<file path="src/rtl/hazard_unit.sv">
// Five-stage pipeline controller: load-use, cache-miss, redirect and halt drain.
// Define HAZARD_PERF_EN to add stall/flush/load-use event counters.
package cpu_types_pkg;
  typedef logic [4:0] regbits_t;
  typedef enum logic [1:0] {
    PIPE_ENABLE = 2'b00,
    PIPE_STALL  = 2'b01,
    PIPE_NOP    = 2'b10
  } pipe_state_t;
endpackage

module hazard_unit
  import cpu_types_pkg::*;
(
  input  logic      CLK,
  input  logic      nRST,
  hazard_unit_if.hu hif
);

  typedef enum logic [1:0] {
    S_RUN    = 2'b00,
    S_DRAIN  = 2'b01,
    S_HALTED = 2'b10
  } hu_state_e;

  typedef enum logic [2:0] {
    R_MEMSTALL = 3'd0,
    R_REDIRECT = 3'd1,
    R_LOADUSE  = 3'd2,
    R_IMISS    = 3'd3,
    R_CLEAR    = 3'd4
  } rule_e;

  hu_state_e   state_q, state_d;
  rule_e       rule;
  regbits_t    e_rt, d_rs, d_rt;
  logic        memstall;
  logic        loaduse;
  pipe_state_t fd_st, de_st, em_st, mw_st;
  logic        pc_en;

  assign e_rt = hif.e_rt;
  assign d_rs = hif.d_rs;
  assign d_rt = hif.d_rt;

  assign memstall = (hif.m_dREN | hif.m_dWEN) & ~hif.dhit;
  // Register zero is hardwired, so a load targeting it never creates a hazard.
  assign loaduse  = hif.e_dREN & (e_rt != '0) &
                    ((e_rt == d_rs) | (hif.d_rt_used & (e_rt == d_rt)));

  always_comb begin
    rule = R_CLEAR;
    if (memstall)            rule = R_MEMSTALL;
    else if (hif.e_redirect) rule = R_REDIRECT;
    else if (loaduse)        rule = R_LOADUSE;
    else if (!hif.ihit)      rule = R_IMISS;
  end

  always_comb begin
    fd_st = PIPE_ENABLE;
    de_st = PIPE_ENABLE;
    em_st = PIPE_ENABLE;
    mw_st = PIPE_ENABLE;
    pc_en = 1'b1;
    if (!nRST) begin
      fd_st = PIPE_NOP;
      de_st = PIPE_NOP;
      em_st = PIPE_NOP;
      mw_st = PIPE_NOP;
      pc_en = 1'b0;
    end else if (state_q == S_HALTED) begin
      fd_st = PIPE_STALL;
      de_st = PIPE_STALL;
      em_st = PIPE_STALL;
      mw_st = PIPE_STALL;
      pc_en = 1'b0;
    end else begin
      case (rule)
        R_MEMSTALL: begin
          fd_st = PIPE_STALL;
          de_st = PIPE_STALL;
          em_st = PIPE_STALL;
          mw_st = PIPE_NOP;
          pc_en = 1'b0;
        end
        R_REDIRECT: begin
          fd_st = PIPE_NOP;
          de_st = PIPE_NOP;
        end
        R_LOADUSE: begin
          fd_st = PIPE_STALL;
          de_st = PIPE_NOP;
          pc_en = 1'b0;
        end
        default: begin
          // Instruction miss, or draining: stop fetching and feed bubbles.
          if (rule == R_IMISS || state_q == S_DRAIN) begin
            fd_st = PIPE_NOP;
            pc_en = 1'b0;
          end
        end
      endcase
    end
  end

  always_comb begin
    state_d = state_q;
    case (state_q)
      S_RUN: begin
        if (hif.w_halt && !memstall)
          state_d = S_HALTED;
        else if (hif.d_halt && rule == R_CLEAR)
          state_d = S_DRAIN;
      end
      S_DRAIN: begin
        if (hif.w_halt && !memstall)
          state_d = S_HALTED;
      end
      default: state_d = S_HALTED;
    endcase
  end

  always_ff @(posedge CLK) begin
    if (!nRST) state_q <= S_RUN;
    else       state_q <= state_d;
  end

  assign hif.fd_state  = fd_st;
  assign hif.de_state  = de_st;
  assign hif.em_state  = em_st;
  assign hif.mw_state  = mw_st;
  assign hif.pc_en     = pc_en;
  assign hif.halt      = nRST & (state_q == S_HALTED);
  assign hif.dbg_state = state_q;

`ifdef HAZARD_PERF_EN
  logic [31:0] stall_cnt_q, stall_cnt_d;
  logic [31:0] flush_cnt_q, flush_cnt_d;
  logic [31:0] lu_cnt_q, lu_cnt_d;

  always_comb begin
    stall_cnt_d = stall_cnt_q;
    flush_cnt_d = flush_cnt_q;
    lu_cnt_d    = lu_cnt_q;
    if (state_q != S_HALTED) begin
      if (state_q == S_RUN && !pc_en) stall_cnt_d = stall_cnt_q + 32'd1;
      if (rule == R_REDIRECT)         flush_cnt_d = flush_cnt_q + 32'd1;
      if (rule == R_LOADUSE)          lu_cnt_d    = lu_cnt_q + 32'd1;
    end
  end

  always_ff @(posedge CLK) begin
    if (!nRST) begin
      stall_cnt_q <= '0;
      flush_cnt_q <= '0;
      lu_cnt_q    <= '0;
    end else begin
      stall_cnt_q <= stall_cnt_d;
      flush_cnt_q <= flush_cnt_d;
      lu_cnt_q    <= lu_cnt_d;
    end
  end

  assign hif.stall_cnt = nRST ? stall_cnt_q : '0;
  assign hif.flush_cnt = nRST ? flush_cnt_q : '0;
  assign hif.lu_cnt    = nRST ? lu_cnt_q    : '0;
`endif

endmodule

</file>
<file path="src/rtl/hazard_unit_if.sv">
// Control bundle between the MIPS datapath and its hazard unit.
// Counter signals exist only when HAZARD_PERF_EN is defined.
interface hazard_unit_if;
  // No valid/ready pairs here: ihit and dhit are single-cycle completion
  // strobes from the caches. Everything else is level-valid for the current cycle.
  logic       ihit;
  logic       dhit;
  logic       m_dREN;
  logic       m_dWEN;
  logic       e_dREN;
  logic [4:0] e_rt;
  logic [4:0] d_rs;
  logic [4:0] d_rt;
  logic       d_rt_used;
  logic       e_redirect;
  logic       d_halt;
  logic       w_halt;
  logic [1:0] fd_state;
  logic [1:0] de_state;
  logic [1:0] em_state;
  logic [1:0] mw_state;
  logic       pc_en;
  logic       halt;
  logic [1:0] dbg_state;
`ifdef HAZARD_PERF_EN
  logic [31:0] stall_cnt;
  logic [31:0] flush_cnt;
  logic [31:0] lu_cnt;
`endif

  modport hu (
    input  ihit, dhit, m_dREN, m_dWEN, e_dREN, e_rt, d_rs, d_rt,
           d_rt_used, e_redirect, d_halt, w_halt,
    output fd_state, de_state, em_state, mw_state, pc_en, halt, dbg_state
`ifdef HAZARD_PERF_EN
    , output stall_cnt, flush_cnt, lu_cnt
`endif
  );

  modport dp (
    output ihit, dhit, m_dREN, m_dWEN, e_dREN, e_rt, d_rs, d_rt,
           d_rt_used, e_redirect, d_halt, w_halt,
    input  fd_state, de_state, em_state, mw_state, pc_en, halt, dbg_state
`ifdef HAZARD_PERF_EN
    , input stall_cnt, flush_cnt, lu_cnt
`endif
  );
endinterface

</file>
<file path="src/flat_wrapper.sv">
// flat-port wrapper written by rule: the top's interface ports become plain ports
module hazard_unit_flat import cpu_types_pkg::*;
  (CLK, nRST, hif_ihit, hif_dhit, hif_m_dREN, hif_m_dWEN, hif_e_dREN, hif_e_rt, hif_d_rs, hif_d_rt, hif_d_rt_used, hif_e_redirect, hif_d_halt, hif_w_halt, hif_fd_state, hif_de_state, hif_em_state, hif_mw_state, hif_pc_en, hif_halt, hif_dbg_state);
  hazard_unit_if hif_i ();
  input  logic CLK;
  input  logic nRST;
  input wire logic [$bits(hif_i.ihit)-1:0] hif_ihit;
  input wire logic [$bits(hif_i.dhit)-1:0] hif_dhit;
  input wire logic [$bits(hif_i.m_dREN)-1:0] hif_m_dREN;
  input wire logic [$bits(hif_i.m_dWEN)-1:0] hif_m_dWEN;
  input wire logic [$bits(hif_i.e_dREN)-1:0] hif_e_dREN;
  input wire logic [$bits(hif_i.e_rt)-1:0] hif_e_rt;
  input wire logic [$bits(hif_i.d_rs)-1:0] hif_d_rs;
  input wire logic [$bits(hif_i.d_rt)-1:0] hif_d_rt;
  input wire logic [$bits(hif_i.d_rt_used)-1:0] hif_d_rt_used;
  input wire logic [$bits(hif_i.e_redirect)-1:0] hif_e_redirect;
  input wire logic [$bits(hif_i.d_halt)-1:0] hif_d_halt;
  input wire logic [$bits(hif_i.w_halt)-1:0] hif_w_halt;
  output wire logic [$bits(hif_i.fd_state)-1:0] hif_fd_state;
  output wire logic [$bits(hif_i.de_state)-1:0] hif_de_state;
  output wire logic [$bits(hif_i.em_state)-1:0] hif_em_state;
  output wire logic [$bits(hif_i.mw_state)-1:0] hif_mw_state;
  output wire logic [$bits(hif_i.pc_en)-1:0] hif_pc_en;
  output wire logic [$bits(hif_i.halt)-1:0] hif_halt;
  output wire logic [$bits(hif_i.dbg_state)-1:0] hif_dbg_state;
  assign hif_i.ihit = hif_ihit;
  assign hif_i.dhit = hif_dhit;
  assign hif_i.m_dREN = hif_m_dREN;
  assign hif_i.m_dWEN = hif_m_dWEN;
  assign hif_i.e_dREN = hif_e_dREN;
  assign hif_i.e_rt = hif_e_rt;
  assign hif_i.d_rs = hif_d_rs;
  assign hif_i.d_rt = hif_d_rt;
  assign hif_i.d_rt_used = hif_d_rt_used;
  assign hif_i.e_redirect = hif_e_redirect;
  assign hif_i.d_halt = hif_d_halt;
  assign hif_i.w_halt = hif_w_halt;
  assign hif_fd_state = hif_i.fd_state;
  assign hif_de_state = hif_i.de_state;
  assign hif_em_state = hif_i.em_state;
  assign hif_mw_state = hif_i.mw_state;
  assign hif_pc_en = hif_i.pc_en;
  assign hif_halt = hif_i.halt;
  assign hif_dbg_state = hif_i.dbg_state;
  hazard_unit u_core (.CLK(CLK), .nRST(nRST), .hif(hif_i));
endmodule
</file>
<file path="config.mk">
export PLATFORM = asap7
export DESIGN_NAME = hazard_unit_flat
export DESIGN_NICKNAME = d
export VERILOG_FILES = /design/src/rtl/hazard_unit.sv /design/src/rtl/hazard_unit_if.sv /design/src/flat_wrapper.sv
export SDC_FILE = /design/constraint.sdc
export NUM_CORES = 1
export LEC_CHECK = 0
export ABC_AREA = 1
export BUFFER_PORTS_ARGS = -buffer_cell BUFx2_ASAP7_75t_R
export CORE_AREA = 1 1 5.1 5.3
export CORNER = TC
export CTS_CLUSTER_SIZE = 16
export DETAILED_ROUTE_END_ITERATION = 8
export DIE_AREA = 0 0 6.1 6.3
export GPL_ROUTABILITY_DRIVEN = 0
export GPL_TIMING_DRIVEN = 0
export HOLD_SLACK_MARGIN = 12.0
export PLACE_DENSITY_LB_ADDON = 0.3
export SYNTH_ARGS = -nofsm -noshare
export SYNTH_HDL_FRONTEND = slang
export SYNTH_SLANG_ARGS = --single-unit
</file>
<file path="constraint.sdc">
# times in ps, capacitances in fF
create_clock -name CLK -period 510 [get_ports CLK]
set_input_delay 102 -clock CLK [delete_from_list [all_inputs] [get_ports CLK]]
set_output_delay 102 -clock CLK [all_outputs]
set_load 5 [all_outputs]
</file>
<file path="asap7_excerpts/config.mk">
# Some lines of asap7/config.mk
# A value set with ?= is a default, which the design's own settings replace.
export DONT_USE_CELLS          = *x1p*_ASAP7* *xp*_ASAP7*
export DONT_USE_CELLS          += SDF* ICG*
export IO_PLACER_H             ?= M4
export IO_PLACER_V             ?= M5
export PLACE_DENSITY ?= 0.60
export MIN_ROUTING_LAYER       ?= M2
export MIN_CLK_ROUTING_LAYER   ?= M4
export MAX_ROUTING_LAYER       ?= M7
</file>
<file path="asap7_excerpts/tech.lef">
# Some lines of asap7/lef/asap7_tech_1x_201209.lef
LAYER M2
  TYPE ROUTING ;
  DIRECTION HORIZONTAL ;
  WIDTH 0.018 ;
  PITCH 0.045 0.036 ;
END M2
LAYER M3
  TYPE ROUTING ;
  DIRECTION VERTICAL ;
  PITCH 0.036 ;
  WIDTH 0.018 ;
END M3
LAYER M4
  TYPE ROUTING ;
  DIRECTION HORIZONTAL ;
  PITCH 0.048 ;
  WIDTH 0.024 ;
END M4
LAYER M5
  TYPE ROUTING ;
  DIRECTION VERTICAL ;
  PITCH 0.048 ;
  WIDTH 0.024 ;
END M5
LAYER M6
  TYPE ROUTING ;
  DIRECTION HORIZONTAL ;
  PITCH 0.064 ;
  WIDTH 0.032 ;
END M6
LAYER M7
  TYPE ROUTING ;
  DIRECTION VERTICAL ;
  PITCH 0.064 ;
  WIDTH 0.032 ;
  TYPE ROUTING ;
  DIRECTION VERTICAL ;
END M7
# Some lines of asap7/lef/asap7sc7p5t_28_R_1x_220121a.lef
SITE asap7sc7p5t
  CLASS CORE ;
  SIZE 0.054 BY 0.270 ;
END asap7sc7p5t
</file>
<file path="asap7_excerpts/setRC.tcl">
# Some lines of asap7/setRC.tcl
# kohm/um and fF/um, for estimates until the routed wires are extracted.
set_layer_rc -layer M2 -resistance 4.62311E-02 -capacitance 1.84542E-01
set_layer_rc -layer M3 -resistance 3.63251E-02 -capacitance 1.53955E-01
set_layer_rc -layer M4 -resistance 2.03083E-02 -capacitance 1.89434E-01
set_layer_rc -layer M5 -resistance 1.93005E-02 -capacitance 1.71593E-01
set_layer_rc -layer M6 -resistance 1.18619E-02 -capacitance 1.76146E-01
set_layer_rc -layer M7 -resistance 1.25311E-02 -capacitance 1.47030E-01
set_wire_rc -signal -resistance 3.23151E-02 -capacitance 1.73323E-01
set_wire_rc -clock -resistance 5.13971E-02 -capacitance 1.44549E-01
</file>
<file path="asap7_excerpts/cells.lib">
/* Parts of the Liberty data used for synthesis and timing (excerpt, values as in the source). It
   holds, for a selection of cell families, the type with the most instances after synthesis. It
   also covers part of the worst setup path after synthesis. Some of that path's arcs have their
   delay table, with only the index points near the path's slews and loads. Of an arc's conditions,
   only those that set its delay on the path are kept. Units and nominal conditions, the same in
   each file, are given once. Everything else is left out. */
/* asap7/lib/NLDM/asap7sc7p5t_AO_RVT_TT_nldm_211120.lib.gz */
library (asap7sc7p5t_AO_RVT_TT_nldm_211120) {
  delay_model : table_lookup;
  capacitive_load_unit (1,ff);
  leakage_power_unit : "1pW";
  time_unit : "1ps";
  voltage_unit : "1V";
  nom_temperature : 25;
  nom_voltage : 0.7;
  operating_conditions (PVT_0P7V_25C) {
    process : 1;
    temperature : 25;
    voltage : 0.7;
  }
  lu_table_template (delay_template_7x7_x1) {
    variable_1 : input_net_transition;
    variable_2 : total_output_net_capacitance;
  }
  cell (AO21x1_ASAP7_75t_R) {
    area : 0.08748;
    pin (Y) {
      direction : output;
      function : "(A1 * A2) + (B)";
      timing () {
        related_pin : "B";
        timing_sense : positive_unate;
        timing_type : combinational;
        when : "(!A1 * A2)";
        cell_fall (delay_template_7x7_x1) {
          index_1 ("40, 80, 160");
          index_2 ("2.88, 5.76");
          values ( \
            "37.433, 47.1668", \
            "43.9538, 53.8348", \
            "53.3742, 63.4855" \
          );
        }
      }
    }
    pin (A1) {
      direction : input;
      capacitance : 0.556025;
    }
    pin (A2) {
      direction : input;
      capacitance : 0.57002;
    }
    pin (B) {
      direction : input;
      capacitance : 0.570737;
    }
  }
  cell (AOI21x1_ASAP7_75t_R) {
    area : 0.11664;
    leakage_power () {
      value : 126.959;
    }
    pin (Y) {
      direction : output;
      function : "(!A1 * !B) + (!A2 * !B)";
    }
    pin (A1) {
      direction : input;
      capacitance : 1.11252;
    }
    pin (A2) {
      direction : input;
      capacitance : 0.963289;
    }
    pin (B) {
      direction : input;
      capacitance : 1.13437;
    }
  }
}
/* asap7/lib/NLDM/asap7sc7p5t_INVBUF_RVT_TT_nldm_220122.lib.gz */
library (asap7sc7p5t_INVBUF_RVT_TT_nldm_211120) {
  lu_table_template (delay_template_7x7_x1) {
    variable_1 : input_net_transition;
    variable_2 : total_output_net_capacitance;
  }
  cell (BUFx2_ASAP7_75t_R) {
    area : 0.0729;
    pin (Y) {
      direction : output;
      function : "A";
      timing () {
        related_pin : "A";
        timing_sense : positive_unate;
        timing_type : combinational;
        cell_fall (delay_template_7x7_x1) {
          index_1 ("40, 80");
          index_2 ("2.88, 5.76");
          values ( \
            "33.4216, 38.7057", \
            "42.5447, 48.1008" \
          );
        }
      }
    }
    pin (A) {
      direction : input;
      capacitance : 0.534279;
    }
  }
  cell (INVx2_ASAP7_75t_R) {
    area : 0.05832;
    pin (Y) {
      direction : output;
      function : "!A";
      timing () {
        related_pin : "A";
        timing_sense : negative_unate;
        timing_type : combinational;
        cell_rise (delay_template_7x7_x1) {
          index_1 ("5, 10, 20");
          index_2 ("2.88, 5.76, 11.52, 23.04");
          values ( \
            "9.41474, 15.2047, 26.5584, 49.3146", \
            "11.1874, 16.9408, 28.3718, 51.0889", \
            "14.8192, 20.7805, 32.1129, 54.7735" \
          );
        }
      }
    }
    pin (A) {
      direction : input;
      capacitance : 1.19281;
    }
  }
}
/* asap7/lib/NLDM/asap7sc7p5t_SIMPLE_RVT_TT_nldm_211120.lib.gz */
library (asap7sc7p5t_SIMPLE_RVT_TT_nldm_211120) {
  lu_table_template (delay_template_7x7_x1) {
    variable_1 : input_net_transition;
    variable_2 : total_output_net_capacitance;
  }
  cell (NAND2x1_ASAP7_75t_R) {
    area : 0.08748;
    leakage_power () {
      value : 91.2355;
    }
    pin (Y) {
      direction : output;
      function : "(!A) + (!B)";
    }
    pin (A) {
      direction : input;
      capacitance : 0.990183;
    }
    pin (B) {
      direction : input;
      capacitance : 0.990331;
    }
  }
  cell (NOR2x1_ASAP7_75t_R) {
    area : 0.08748;
    pin (Y) {
      direction : output;
      function : "(!A * !B)";
      timing () {
        related_pin : "A";
        timing_sense : negative_unate;
        timing_type : combinational;
        cell_fall (delay_template_7x7_x1) {
          index_1 ("10, 20, 40, 80");
          index_2 ("5.76, 11.52");
          values ( \
            "27.2421, 45.9406", \
            "30.6636, 49.3392", \
            "37.7846, 56.781", \
            "50.833, 71.2877" \
          );
        }
      }
    }
    pin (A) {
      direction : input;
      capacitance : 1.00136;
    }
    pin (B) {
      direction : input;
      capacitance : 1.01718;
    }
  }
  cell (XNOR2x2_ASAP7_75t_R) {
    area : 0.16038;
    leakage_power () {
      value : 236.537;
    }
    pin (Y) {
      direction : output;
      function : "(A * B) + (!A * !B)";
    }
    pin (A) {
      direction : input;
      capacitance : 0.972655;
    }
    pin (B) {
      direction : input;
      capacitance : 0.940348;
    }
  }
}
</file>
Word level (Yosys, flattened, before mapping)
Index checks and enable logic that the tools add are counted.

operators by class
  equal/unequal tests = 10
  muxes and demuxes = 25
  bitwise logic cells = 8
  reductions and logical operators = 10

operator list
  operator                                                          number
  2-bit 2-to-1 mux                                                  13
  3-bit 2-to-1 mux                                                  4
  2-bit one-hot mux with 2 select lines                             3
  5-bit == test                                                     2
  3-bit by 2-bit == test with 1-bit output (second input constant)  2
  1-bit bitwise AND                                                 5
  5-bit nonzero test                                                1
  1-bit 2-to-1 mux                                                  4
  2-bit OR reduction                                                2
  3-bit by 1-bit == test with 1-bit output (second input constant)  1
  3-bit == test (second input constant)                             1
  3-bit logical NOT                                                 1
  3-bit by 1-bit != test with 1-bit output (second input constant)  1
  2-bit by 1-bit == test with 1-bit output (second input constant)  1
  2-bit == test (second input constant)                             1
  1-bit logical AND                                                 2
  2-bit logical NOT                                                 1
  2-bit != test (second input constant)                             1
  1-bit bitwise OR                                                  2
  1-bit one-hot mux with 2 select lines                             1
  2-bit AND reduction                                               1
  1-bit logical NOT                                                 1
  1-bit logical OR                                                  1
  1-bit inverter                                                    1

word-level totals
  register bits after elaboration = 2
  bits of input ports = 26
  output and inout port bits = 12
  logic and storage cells = 54

Longest topological paths before layout
  word-level depth = 13
  mapped depth = 7
  mapped depth without buffers = 7

Worst setup path before layout
Ideal clock, no wire load.

  kind = input-to-output
  start = input port nRST
  end = output port hif_em_state[0]
  data arrival time = 255.3 ps
  data required time = 408.0 ps
  path slack = 152.7 ps
  stages = 4
  path buffers = 1
  path through = INVx2 NOR2x1 AO21x1 BUFx2

on the way
  longest elaborated chain between the ends = 1

RTL lines
  element             line                source
  start: declaration  flat_wrapper.sv:6   input logic nRST;
  2-bit 2-to-1 mux    hazard_unit.sv:65   if (!nRST) begin
  end: declaration    flat_wrapper.sv:21  output wire logic [$bits(hif_i.em_state)-1:0] hif_em_state;

Every way passes these cells.

Worst setup path after layout
  start = input port hif_e_rt[4]
  end = output port hif_de_state[1]

on the way
  longest elaborated chain between the ends = 12
  elaborated cells on any way between the ends = 17
  classes of those cells = eq/ne: 4; mux: 6; bitwise: 4; reduce/logical: 3

RTL lines
  element                                                                                                      line                source
  start: declaration                                                                                           flat_wrapper.sv:12  input wire logic [$bits(hif_i.e_rt)-1:0] hif_e_rt;
  5-bit == test                                                                                                hazard_unit.sv:49   ((e_rt == d_rs) | (hif.d_rt_used & (e_rt == d_rt)));
  1-bit bitwise AND                                                                                            hazard_unit.sv:49
  1-bit bitwise OR                                                                                             hazard_unit.sv:49
  1-bit bitwise AND (*)                                                                                        hazard_unit.sv:48   assign loaduse = hif.e_dREN & (e_rt != '0) &
  3-bit 2-to-1 mux (*)                                                                                         hazard_unit.sv:55   else if (loaduse) rule = R_LOADUSE;
  3-bit 2-to-1 mux (*)                                                                                         hazard_unit.sv:54   else if (hif.e_redirect) rule = R_REDIRECT;
  3-bit 2-to-1 mux (*)                                                                                         hazard_unit.sv:53   if (memstall) rule = R_MEMSTALL;
  3-bit by 1-bit == test with 1-bit output / 3-bit by 2-bit == test with 1-bit output (equally long branches)  hazard_unit.sv:78   case (rule)
  2-bit OR reduction (no source line)                                                                          -
  2-bit one-hot mux with 2 select lines (*)                                                                    hazard_unit.sv:78
  2-bit 2-to-1 mux (*)                                                                                         hazard_unit.sv:71   end else if (state_q == S_HALTED) begin
  2-bit 2-to-1 mux (*)                                                                                         hazard_unit.sv:65
  end: declaration                                                                                             flat_wrapper.sv:20  output wire logic [$bits(hif_i.de_state)-1:0] hif_de_state;

Every way passes the cells marked *; elsewhere a longest branch is shown, timed or not.

The excerpt's cells in the synthesized netlist
instances and area
  cell type                     number  area (sq um)
  XNOR2x2                       10      1.604
  NAND2x1                       8       0.700
  AOI21x1                       6       0.700
  NOR2x1                        5       0.437
  INVx2                         3       0.175
  AO21x1                        2       0.175
  BUFx2                         2       0.146
  types not in the excerpt (9)  21      2.522
  total                         57      6.459

Slew, load and delay along the worst setup path after synthesis
Ideal clock, no wire load.

launch
  kind = input-to-output
  input arrival = 102.0 ps

arc by arc
  cell type  pins    edges         slew at the input (ps)  load (fF)  arc delay (ps)
  INVx2      A -> Y  fall -> rise  0.0                     8.63       19.1
  NOR2x1     A -> Y  rise -> fall  39.2                    8.37       46.1
  AO21x1     B -> Y  fall -> fall  64.2                    5.53       50.4
  BUFx2      A -> Y  fall -> fall  41.5                    5.00       37.7

end of the path
  data arrival time = 255.3 ps
  data required time = 408.0 ps
  path slack = 152.7 ps

==> metrics.txt <==
CTS resizes=0; drt first pass iters=1; most frequent cells after synthesis=10 x XNOR2x2, 8 x NAND2x1, 6 x AOI21x1; routed vias=between 600 and 700; clock latency on the worst-skew pair=approximately 32 ps; cell area after layout=10.2 µm²; Worst slew margin=between 80% and 90%; Worst Path Arrival=slightly below 300 ps; Synth Cell Area=6.46 µm²; M2 WL=between 30 and 40 µm; maxcap violations=0; Final min period=397 ps; CP Class=in -> out; Reg clk slew, reported paths=approximately 6.8 ps; top cell type by total area after synthesis=XNOR2x2; Filler cells=95; Max Freq=2.52 GHz; CTS max path bufs=2; n_diodes=0; initial detailed-routing violation count=0; final number of max-transition violations=0; Post-CTS Setup Repair Bufs=0; post-synthesis register bit count=2; Cell variety after synth=16; Via-to-Cell Ratio=slightly below 5; Crit. End Element=primary output; share of cells above drive strength 1=~64%; DP HPWL=135 µm; first-pass GRT wire length=between 200 and 250 µm; Post-Synthesis Cells=57; Root Driver=BUFx2; sum of buffers and inverters on the critical path=3; # setup viols final=0; sequential fraction of the synthesis area=9.03%; crit path cell chain=BUFx2 -> XNOR2x2 -> NAND3x1 -> NOR2x1 -> OAI21x1 -> INVx2 -> NAND2x1 -> AOI21x1 -> BUFx2; remaining global-route overflow=0; Final Hold Fails=0; CP Max Fanout=4; Post-synth ARST share=0%; Synth top area share=around 25%; Final period util=about 80%; status=finished, final reports clean; # hold bufs at CTS=0; area grow syn2layout=58.7%; syn nets=83; max reg flops=2; CTS tree=built; HP Class=reg -> reg; Final Skew=between 1 and 1.5 ps; placed cell count=124; All-Layer GR Usage=under 10%; Detail Route Antenna Nets=0; Placement Rows=15; Synthesis Warnings=1; Cell Area, Placed=between 10 and 15 µm²; M3 WL=64 µm; Starting Density=39.4%; CP max stage delay=between 30 and 40 ps; Final WS setup=113 ps; CTS Buf Count=3; post-route non-filler standard cell count=between 100 and 150; synth top area cells=XNOR2x2 25%, AOI21x1 11%, NAND2x1 11%, NAND3x1 9.9%, DFFHQNx1 9.0%; CORE AREA=roughly 16 µm²; Pleak=7.73 nW; nets=~130; IO buf count=37; Die X=between 6 and 7 µm; Top FF cell, synth=DFFHQNx1; final wirelength=approximately 140 µm; RSZ-0062 raised after global routing=false; Worst Max-Slew Pin Slew=55.0 ps; vias in the first global route=roughly 730; drt drc=0; P per Cell Area=3420 nW/µm²; crit path launch type=primary input; Die Height=about 6.3 µm; DP Worst Slack=approximately 110 ps; wire per inst=between 1 and 1.5 µm; M4 Wirelength=about 14 µm; Peak VDD IR=slightly above 0.0008 V; die area=38.4 µm²; Clock Sinks=2; Hold Slack=about 62 ps; top-count cell post-synth=XNOR2x2; slowest CP cell=XNOR2x2; most used cell, CP=BUFx2; Syn Area/Cell=around 0.11 µm²; Top delay family on crit path=buffers and inverters; Worst Path Required=between 400 and 500 ps; TNS Setup=0 ps; H-tree level count=1; largest net degree at the start of global routing=6; I/O Pins=38
-- stage by stage --
step,power (mW),utilization (%)
final,0.0351,62.5
after global routing,0.0362,62.5
after CTS,0.0353,62.5
after detailed placement,0.0271,61.2
after global placement,0.0269,61.2
after floorplan,0.0200,-
-- cells in the final DEF, fill, tap and decap left out --
master / instances
NOR2x1: 5
AO21x1: 2
INVx1: 5
AND2x2: 3
OR3x1: 1
BUFx2: 42
AOI21x1: 6
DFFHQNx1: 2
NAND3x1: 4
OAI21x1: 1
NOR3x1: 1
NAND2x2: 1
INVx2: 3
NAND2x1: 8
XNOR2x2: 10
OA21x2: 3
-- layout make-up --
type	instances	area [µm²]	area share (%)
buffer	2	0.146	1.42
sequential	2	0.583	5.69
timing repair buffer	37	2.70	26.3
clock buffer	3	0.219	2.13
multi-input combinational	45	5.34	52.1
tap	30	0.875	8.53
inverter	8	0.394	3.84
-- per-layer routing --
layer  part of all wire (%)  global-route usage [%]  up-vias
M7                        0                       0        -
M1                        -                       -      260
M5                       14                    3.92        0
M2                       28                    8.15      293
M4                       10                    2.52       25
M3                       46                    10.1       41
M6                        0                       0        0
-- kinds of logic after synthesis --
kind of cell              after synthesis  synth area share (%)
AOI/OAI and AO/OA                      12                  20.1
xor gates and xnor gates               10                  24.8
buffers and inverters                  10                  8.35
DFF                                     2                  9.03
and+or+nand+nor                        23                  37.7
-- power by group --
| group | internal, mW | total (mW) | switching [mW] |
|---|---|---|---|
| clock network | 0.00586 | 0.00819 | 0.00233 |
| logic | 0.0102 | 0.0217 | 0.0115 |
| registers | 0.00500 | 0.00516 | 0.000158 |
| total | 0.0211 | 0.0351 | 0.0139 |
-- final timing paths --
check             depth (start not counted)  slack, ps                       to               startpoint
setup / recovery                          9        113          hif_de_state[1]              hif_e_rt[4]
hold / removal                            1         62  u_core.hif.dbg_state[0]  u_core.hif.dbg_state[0]
setup reg to reg                          4        381  u_core.hif.dbg_state[0]  u_core.hif.dbg_state[1]
hold reg to reg                           1         62  u_core.hif.dbg_state[0]  u_core.hif.dbg_state[0]
No activity file was read; power rests on OpenSTA's default activity.
